--- src/rtl/div_unit.sv ---
// div_unit: iterative restoring divider for DIV/DIVU (quotient -> LO, remainder -> HI).
// One restoring step per cycle on operand magnitudes, with signs fixed up at the end.
//
// Ports:
//   clk          system clock, rising edge
//   reset        asynchronous active-low reset
//   start        request pulse, sampled only while idle
//   is_signed    1 = signed divide, 0 = unsigned; sampled with start
//   dividend     numerator, sampled with start
//   divisor      denominator, sampled with start
//   busy         high while an operation is in flight
//   done         one-cycle pulse when quotient/remainder are updated
//   div_by_zero  status of the last completed operation
//   quotient     result for LO
//   remainder    result for HI
module div_unit #(
    parameter int WORD_LENGTH = 32
) (
    input  logic                   clk,
    input  logic                   reset,
    input  logic                   start,
    input  logic                   is_signed,
    input  logic [WORD_LENGTH-1:0] dividend,
    input  logic [WORD_LENGTH-1:0] divisor,
    output logic                   busy,
    output logic                   done,
    output logic                   div_by_zero,
    output logic [WORD_LENGTH-1:0] quotient,
    output logic [WORD_LENGTH-1:0] remainder
);
    localparam int W  = WORD_LENGTH;
    localparam int CW = $clog2(W + 1);

    typedef enum logic [1:0] {IDLE, RUN, FINISH} state_t;

    state_t        state;
    logic [W:0]    pr;       // partial remainder
    logic [W-1:0]  dq;       // dividend magnitude shifting out, quotient bits shifting in
    logic [W-1:0]  dm;       // divisor magnitude
    logic [CW-1:0] count;
    logic          neg_q, neg_r, dz;

    // Magnitudes are plain unsigned W-bit values, so 2^(W-1) survives negation.
    logic [W-1:0] mag_a, mag_b;
    assign mag_a = (is_signed && dividend[W-1]) ? -dividend : dividend;
    assign mag_b = (is_signed && divisor[W-1])  ? -divisor  : divisor;

    // One restoring step. pr < dm < 2^W, so the shifted value fits in W+1 bits
    // and bit W+1 of the difference is purely the borrow.
    logic [W+1:0] shifted, diff;
    logic         step_ok;
    assign shifted = {pr, dq[W-1]};
    assign diff    = shifted - {2'b00, dm};
    assign step_ok = ~diff[W+1];

    always_ff @(posedge clk or negedge reset) begin
        if (!reset) begin
            state       <= IDLE;
            pr          <= '0;
            dq          <= '0;
            dm          <= '0;
            count       <= '0;
            neg_q       <= 1'b0;
            neg_r       <= 1'b0;
            dz          <= 1'b0;
            busy        <= 1'b0;
            done        <= 1'b0;
            div_by_zero <= 1'b0;
            quotient    <= '0;
            remainder   <= '0;
        end else begin
            done <= 1'b0;
            case (state)
                IDLE: begin
                    if (start) begin
                        // On divide-by-zero the raw dividend is parked in dq so
                        // it can be returned unmodified as the remainder.
                        dq    <= (divisor == '0) ? dividend : mag_a;
                        dm    <= mag_b;
                        pr    <= '0;
                        count <= '0;
                        neg_q <= is_signed & (dividend[W-1] ^ divisor[W-1]);
                        neg_r <= is_signed & dividend[W-1];
                        dz    <= (divisor == '0);
                        busy  <= 1'b1;
                        state <= (divisor == '0) ? FINISH : RUN;
                    end
                end
                RUN: begin
                    pr    <= step_ok ? diff[W:0] : shifted[W:0];
                    dq    <= {dq[W-2:0], step_ok};
                    count <= count + 1'b1;
                    if (count == CW'(W - 1))
                        state <= FINISH;
                end
                FINISH: begin
                    if (dz) begin
                        quotient  <= '1;
                        remainder <= dq;
                    end else begin
                        quotient  <= neg_q ? -dq : dq;
                        remainder <= neg_r ? -pr[W-1:0] : pr[W-1:0];
                    end
                    div_by_zero <= dz;
                    done        <= 1'b1;
                    busy        <= 1'b0;
                    state       <= IDLE;
                end
                default: state <= IDLE;
            endcase
        end
    end
endmodule
--- config.mk ---
export PLATFORM = ihp-sg13g2
export DESIGN_NAME = div_unit
export DESIGN_NICKNAME = d
export VERILOG_FILES = /design/src/rtl/div_unit.sv
export SDC_FILE = /design/constraint.sdc
export NUM_CORES = 1
export LEC_CHECK = 0
export BUFFER_PORTS_ARGS = -buffer_cell sg13g2_buf_2
export CAP_MARGIN = 15
export CORE_AREA = 18 18 219 222
export CTS_BUF_LIST = sg13g2_buf_4
export CTS_CLUSTER_SIZE = 5
export DETAILED_ROUTE_END_ITERATION = 6
export DIE_AREA = 0 0 237 240
export PLACE_DENSITY_LB_ADDON = 0.1
export SYNTH_ARGS = -nofsm -noshare
export SYNTH_HDL_FRONTEND = slang
export SYNTH_SLANG_ARGS = --single-unit
--- constraint.sdc ---
create_clock -name clk -period 2.3 [get_ports clk]
set_input_delay 0.115 -clock clk [delete_from_list [all_inputs] [get_ports clk]]
set_output_delay 0.115 -clock clk [all_outputs]
set_load 0.02 [all_outputs]
==> metrics.csv, run 1 <==
stage;metric;value;unit
sta;max_freq;437.8;MHz
worst_setup_path;critPathRequiredTime;2.57;ns
grt;overflow;0;
sta;slew_headroom;84.06;%
power_and_ir_drop;p_leak;1063;nW
cells_and_area;multi_input_area;11490;µm²
cells_and_area;drive_gt1_share;13.88;%
placement;dpl_cell_area;23340;µm²
sta;drv_fanout;1;
power_and_ir_drop;vdd_drop_max;27.47;mV
sta;rsz0062_at_grt;true;
logic_synthesis;synth_largest_area_cell;dfrbpq_1;
route;ant_nets;0;
floorplanning;rows;53;
clock_tree;clk_path_buf_depth;3;
floorplanning;coreArea;40200;µm²
sta;setup_viol;0;
run_status;status;finished with violations;
cells_and_area;final_util;63.76;%
route;first_pass_iters;4;
power_and_ir_drop;combPwrFrac;50.8;%
sta;report.final.slew_viol_count;0;
sta;finalCriticalPeriod;2.284;ns
power_and_ir_drop;p_sw;6.654;mW
worst_setup_path;r2r_slack;0.02;ns
worst_setup_path;path_cells;or4_2, nor4_2, nand4_1, nor4_2, buf_2, nand4_1, buf_2, nor4_2, nand3b_1, or2_1, nand2b_1, o21ai_1, xor2_1, a22oi_1;
placement;dpl.hpwl;37.31;mm
power_and_ir_drop;p_int;10.98;mW
logic_synthesis;yosys.area.top_type_share;39.35;%
logic_synthesis;netlist_instances;1535;
logic_synthesis;ys_warn_count;1;
clock_tree;root_buffer;buf_4;
grt;grt_pass1_vias;11580;
floorplanning;start_util;54.20;%
clock_tree;insertion_delay;0.40;ns
clock_tree;cts_buffers;49;
route;vias;11580;
floorplanning;io_pins;135;
worst_setup_path;r2r_cells;14;
worst_setup_path;startpoint_type;flop;
floorplanning;fp.dieArea;56880;µm²
logic_synthesis;ys_types;36;
floorplanning;n_tap_cell;0;
min_path;hold_class;in -> async;
route;via_per_inst;6.087;
cells_and_area;final_nets;1957;
clock_tree;tritoncts;built;
logic_synthesis;ys_ff_latch;175;
floorplanning;die_h;240;µm
worst_setup_path;r2r-start;dq[0];
grt;grt_usage;10.86;%
worst_setup_path;slowest_delay;0.26;ns
placement;place.port_buffers;134;
clock_tree;cts.clk_slew.worst_paths;0.04;ns
clock_tree;cts_sinks;175;
logic_synthesis;synth_area_leaders;dfrbpq_1 (39%), o21ai_1 (7.8%), xnor2_1 (6.8%);
grt;grt_start_max_net_pins;17;
power_and_ir_drop;cellPowerDensity;688.1;nW/µm²
logic_synthesis;ys.flop_type;dfrbpq_1;
worst_setup_path;path_class;reg -> reg;
worst_setup_path;end_kind;flop;
power_and_ir_drop;clockPowerShare;9.1;%
worst_setup_path;timing.critical_path.from;dq[0];
sta;tightestPinTransition;0.3996;ns
run_status;violations;max-fanout violations;
sta;fin_crit_sh;99.32;%
floorplanning;fp.dieW;237;µm
grt;antenna_found_initial;0;
logic_synthesis;postSynthAreaPerCell;14.19;µm²
sta;finalHoldViolCount;0;
logic_synthesis;ys_top_cells_by_count;o21ai_1 (188), dfrbpq_1 (175), nand2_1 (172);
cells_and_area;num_antenna_cells;0;
sta;final.setup.tns;0;ns
cells_and_area;fill_cells;2098;
worst_setup_path;cpMaxStageDelayCell;or4_2;
job;drv_cap;0;
clock_tree;htreeDepth;5;
power_and_ir_drop;seq_power_share;40.1;%
route;detail_route.wl_per_cell;25.16;µm
grt;grt_first_pass_wirelength;74.66;mm
placement;gp_congestion;0.4998;
cells_and_area;syn2layout_area_growth;17.63;%
logic_synthesis;synth_most_common_cell;o21ai_1;
worst_setup_path;path_common_cell;nor4_2;
route;drt_iter0_markers;567;
cells_and_area;regArea;8589;µm²
power_and_ir_drop;swShare;37.73;%
worst_setup_path;arrival;2.55;ns
sta;fin_skew;0.01429;ns
route;wl;47.86;mm
cells_and_area;stdcell_area;25630;µm²
route;route.detailed.drc;0;
logic_synthesis;synth_area;21790;µm²
worst_setup_path;cp-endpoint;quotient[31];
worst_setup_path;worstPathMaxFanout;3;
logic_synthesis;yosysSeqAreaShare;39.35;%
worst_setup_path;r2r-end;quotient[31];
logic_synthesis;synthesis.nets;1603;
[critical path: cells and delay by family, from the launching register on]
family                    cells  cell delay, ns
xor gates and xnor gates      1            0.13
buffers and inverters         2            0.24
and+or+nand+nor               9            1.40
AOI/OAI and AO/OA             2            0.19
DFF                           1            0.19
[kinds of logic (layout without fill, tap and decap cells)]
logic type | after synthesis | count (layout) | synth area share [%]
xor+xnor | 175 | 175 | 11.66
buf+inv | 234 | 601 | 8.512
mux | 11 | 11 | 0.9162
compound gates | 372 | 372 | 16.85
flops | 175 | 175 | 39.35
simple gates | 568 | 568 | 22.71
[cell usage in the layout, fill, tap and decap left out, drive strengths merged, types with 28 or more instances in the layout]
| cell type | n |
|---|---|
| buf | 425 |
| a22oi | 64 |
| xnor2 | 102 |
| inv | 111 |
| nor2b | 38 |
| nand2b | 44 |
| nand3 | 39 |
| nand2 | 172 |
| o21ai | 188 |
| dfrbpq | 175 |
| nor3 | 50 |
| a21oi | 83 |
| nor2 | 108 |
| dlygate4sd3 | 65 |
| xor2 | 73 |
| nor4 | 28 |
[metal layers]
metal   up-vias  wire length (µm)  share of wire (%)  GRT usage, %
Metal4        2              1567                3.3        0.1571
Metal2     5306             24510                 51         25.86
Metal5        -                 3             0.0063             0
Metal3      265             21780                 46         18.11
Metal1     6005                 -                  -             -
[power by group through the flow]
| stage | Clock [mW] | Combinational, mW | Sequential [mW] |
|---|---|---|---|
| finish | 1.60 | 8.96 | 7.07 |
| global route | 1.75 | 9.91 | 7.22 |
| CTS | 1.61 | 8.52 | 7.06 |
| detailed placement | 0 | 8.41 | 7.10 |
| global placement | 0 | 8.28 | 7.07 |
| floorplan | 0 | 6.19 | 6.91 |
[per-stage QoR]
step / cells / hold slack, ns / power (mW) / worst slack [ns]
6_report: 1902 / 0.02042 / 17.63 / 0.01568
2_1_floorplan: 1535 / 0.2120 / 13.10 / 0.2192
4_1_cts: 1874 / 0.003612 / 17.19 / 0.005713
3_5_place_dp: 1745 / 0.2771 / 15.51 / -0.05445
5_1_grt: 1902 / 0.006995 / 18.88 / -0.08141
3_3_place_gp: 1743 / 0.2735 / 15.35 / 0.0006577
[flip-flops by register name (all words and copies together) (netlist names)]
name and flops:
busy 1, count 6, div_by_zero 1, dm 32
done 1, dq 32, dz 1, neg_q 1
neg_r 1, pr 33, quotient 32, remainder 32
state 2
[timing repair]
item | in CTS | in global routing
setup buffers | 2 | 26
cloned | 0 | 0
hold endpoints to repair | 61 | 2
gates resized for setup | 1 | 42
hold buffers | 63 | 2
endpoints found under the setup margin | 1 | 69
pin swaps | 2 | 37
[worst min-delay path by stage]
stage,start,to,slack [ns],cells after the start
CTS,dividend[0],dq[1],0.004,4
floorplan,reset,busy,0.21,0
detailed placement,remainder[10],remainder[10],0.28,2
global placement,remainder[11],remainder[11],0.27,2
global route,reset,pr[17],0.007,1
finish,reset,pr[17],0.02,1
[cell type report]
type | instances | share of cell area [%]
Clock buffer | 49 | 2.775
Inverter | 96 | 2.053
Timing Repair Buffer | 441 | 16.52
Multi-Input combinational cell | 1126 | 44.82
Clock inverter | 15 | 0.3186
Sequential cell | 175 | 33.52
(Power assumes the default switching activity.)
==> inputs of run 2 (changes only) <==
Settings changed: PLACE_DENSITY from default to 0.75, PLACE_DENSITY_LB_ADDON 0.1 to default.
==> run 2 against run 1 <==
Compared with the run above:
- final cell count down 0.16%
- flip-flop and latch count stayed put
- critical path type unchanged
- the run still ends with max-fanout violations unresolved
- die area is the same
- fmax is 1.7% higher
- critical path depth rose by 1
- worst setup slack gained 0.037 ns
- largest cell class unchanged
==> metrics.csv, run 2 (synthesis results as in run 1) <==
stage;metric;value;unit
worst_setup_path;worstSetupPathDepth;15;
worst_setup_path;slowest_delay;0.24;ns
worst_setup_path;r2r-start;dm[6];
clock_tree;clk_path_buf_depth;3;
worst_setup_path;startpoint_type;flop;
clock_tree;insertion_delay;0.40;ns
cells_and_area;final_cell_mix;buf_1 (215), o21ai_1 (188), nand2_1 (172);
cells_and_area;fill_cells;2072;
worst_setup_path;cp-endpoint;pr[8];
grt;grt_usage;10.88;%
cells_and_area;largest_reg_flops;33;
sta;max_freq;445.0;MHz
route;vias;11900;
route;metal4_length;2.416;mm
clock_tree;htreeDepth;5;
route;wl_metal3;21.66;mm
sta;report.final.slew_viol_count;0;
power_and_ir_drop;cellPowerDensity;688.1;nW/µm²
cells_and_area;finalNonFillerCells;1899;
cells_and_area;syn2layout_area_growth;17.46;%
cells_and_area;top_register;pr;
worst_setup_path;critPathRequiredTime;2.57;ns
clock_tree;tritoncts;built;
floorplanning;fp.dieW;237;µm
cells_and_area;stdcell_area;25590;µm²
worst_setup_path;r2r_slack;0.05;ns
floorplanning;die_h;240;µm
run_status;violations;max-fanout violations;
placement;dpl.hpwl;37.36;mm
grt;overflow;0;
cells_and_area;final_nets;1954;
sta;holdWs;0.02598;ns
grt;grt_first_pass_wirelength;74.87;mm
power_and_ir_drop;p_int;10.89;mW
worst_setup_path;critPathBufInv;3;
route;top_layer;Metal5;
clock_tree;cts_buffers;49;
route;wl_metal2;24.30;mm
power_and_ir_drop;vdd_drop_max;18.08;mV
worst_setup_path;end_kind;flop;
min_path;hold_class;in -> reg;
cells_and_area;layout_commonest_cell;buf_1;
power_and_ir_drop;p_leak;1066;nW
cells_and_area;drive_gt1_share;13.80;%
sta;finalCriticalPeriod;2.247;ns
floorplanning;rows;53;
sta;finalHoldViolCount;0;
job;drv_cap;0;
worst_setup_path;worstPathMaxFanout;8;
route;ant_nets;0;
route;first_pass_iters;5;
grt;antenna_found_initial;0;
power_and_ir_drop;combPwrFrac;50.5;%
sta;tightestPinTransition;0.6437;ns
route;drt_iter0_markers;821;
route;route.detailed.drc;0;
worst_setup_path;timing.critical_path.from;dm[6];
worst_setup_path;path_common_cell;or3_1;
sta;rsz0062_at_grt;true;
floorplanning;coreArea;40200;µm²
floorplanning;fp.dieArea;56880;µm²
worst_setup_path;path_cells;nor2b_1, nor3_1, or3_1, or2_1, a221oi_1, buf_2, or3_1, nand4_1, nand3_1, buf_1, a21oi_2, buf_4, nor4_2, xnor2_1, o21ai_1;
cells_and_area;final_util;63.66;%
route;wl;48.42;mm
worst_setup_path;arrival;2.52;ns
route;via_per_inst;6.268;
sta;drv_fanout;1;
placement;dpl_cell_area;23190;µm²
run_status;status;finished with violations;
worst_setup_path;r2r_cells;15;
clock_tree;cts.clk_slew.worst_paths;0.05;ns
placement;gp_congestion;0.5081;
worst_setup_path;cpMaxStageDelayCell;dfrbpq_1;
grt;grt_start_max_net_pins;17;
sta;slew_headroom;74.33;%
sta;setup_viol;0;
clock_tree;root_buffer;buf_4;
power_and_ir_drop;seq_power_share;40.4;%
cells_and_area;num_antenna_cells;0;
sta;final.setup.tns;0;ns
floorplanning;start_util;54.20;%
worst_setup_path;crit_family;simple AND/OR/NAND/NOR gates;
sta;fin_skew;0.01474;ns
power_and_ir_drop;swShare;38.13;%
power_and_ir_drop;clockPowerShare;9.1;%
power_and_ir_drop;p_sw;6.713;mW
placement;place.port_buffers;134;
placement;dp.cells;1726;
sta;fin_crit_sh;97.70;%
floorplanning;io_pins;135;
grt;grt_pass1_vias;11470;
clock_tree;cts_sinks;175;
worst_setup_path;path_class;reg -> reg;
floorplanning;n_tap_cell;0;
worst_setup_path;r2r-end;pr[8];
route;detail_route.wl_per_cell;25.50;µm
[run 2: cell types whose count changed in the layout (fill, tap and decap cells not counted), sizes merged]
cell | before | now
buf | 425 | 422
[run 2: area by class of cell]
| class | count | area [µm²] | area share [%] |
|---|---|---|---|
| clock inverter | 15 | 81.65 | 0.3191 |
| inverter | 96 | 528.0 | 2.063 |
| clock buffer | 49 | 711.2 | 2.779 |
| multi-input combinational | 1126 | 11490 | 44.88 |
| timing repair buffer | 438 | 4186 | 16.36 |
| sequential | 175 | 8598 | 33.60 |
[run 2: through the flow]
| stage | total power [mW] | setup slack [ns] |
|---|---|---|
| finish | 17.61 | 0.05284 |
| global route | 18.77 | -0.1057 |
| CTS | 17.04 | 0.004963 |
| detailed placement | 15.35 | -0.01142 |
| global placement | 15.11 | 0.008726 |
| floorplan | 13.10 | 0.2192 |
[run 2: worst reg2reg max path, stage by stage (launching register included)]
cell	delay, ns
dfrbpq_1	0.24
nor2b_1	0.16
nor3_1	0.06
or3_1	0.17
or2_1	0.12
a221oi_1	0.18
buf_2	0.13
or3_1	0.10
nand4_1	0.14
nand3_1	0.12
buf_1	0.11
a21oi_2	0.08
buf_4	0.13
nor4_2	0.17
xnor2_1	0.10
o21ai_1	0.10
[run 2: worst min-delay path by stage]
stage                  startpoint             to  cells after the start
finish                      start         dq[31]                      4
floorplan                   reset           busy                      0
CTS                    divisor[1]          dm[1]                      3
global route          divisor[31]         dm[31]                      4
detailed placement  remainder[22]  remainder[22]                      2
global placement    remainder[24]  remainder[24]                      2
[run 2: what timing repair did]
item	CTS	global route
resized for setup	3	44
endpoints found under the hold margin	65	1
cloned	0	0
setup endpoints to repair	15	56
hold buffers	64	1
pin swaps	2	37
setup buffers	2	42
[run 2: power by group through the flow]
stage	logic, mW	clock network, mW	registers, mW
2_1_floorplan	6.19	0	6.91
4_1_cts	8.36	1.60	7.07
3_5_place_dp	8.24	0	7.12
6_report	8.89	1.61	7.11
5_1_grt	9.78	1.75	7.24
3_3_place_gp	8.03	0	7.08
[run 2: layer usage]
metal	vias to the layer above	track usage (%)
Metal2	5461	26.22
Metal3	421	17.67
Metal1	6015	-
Metal4	6	0.4114
Metal5	-	0
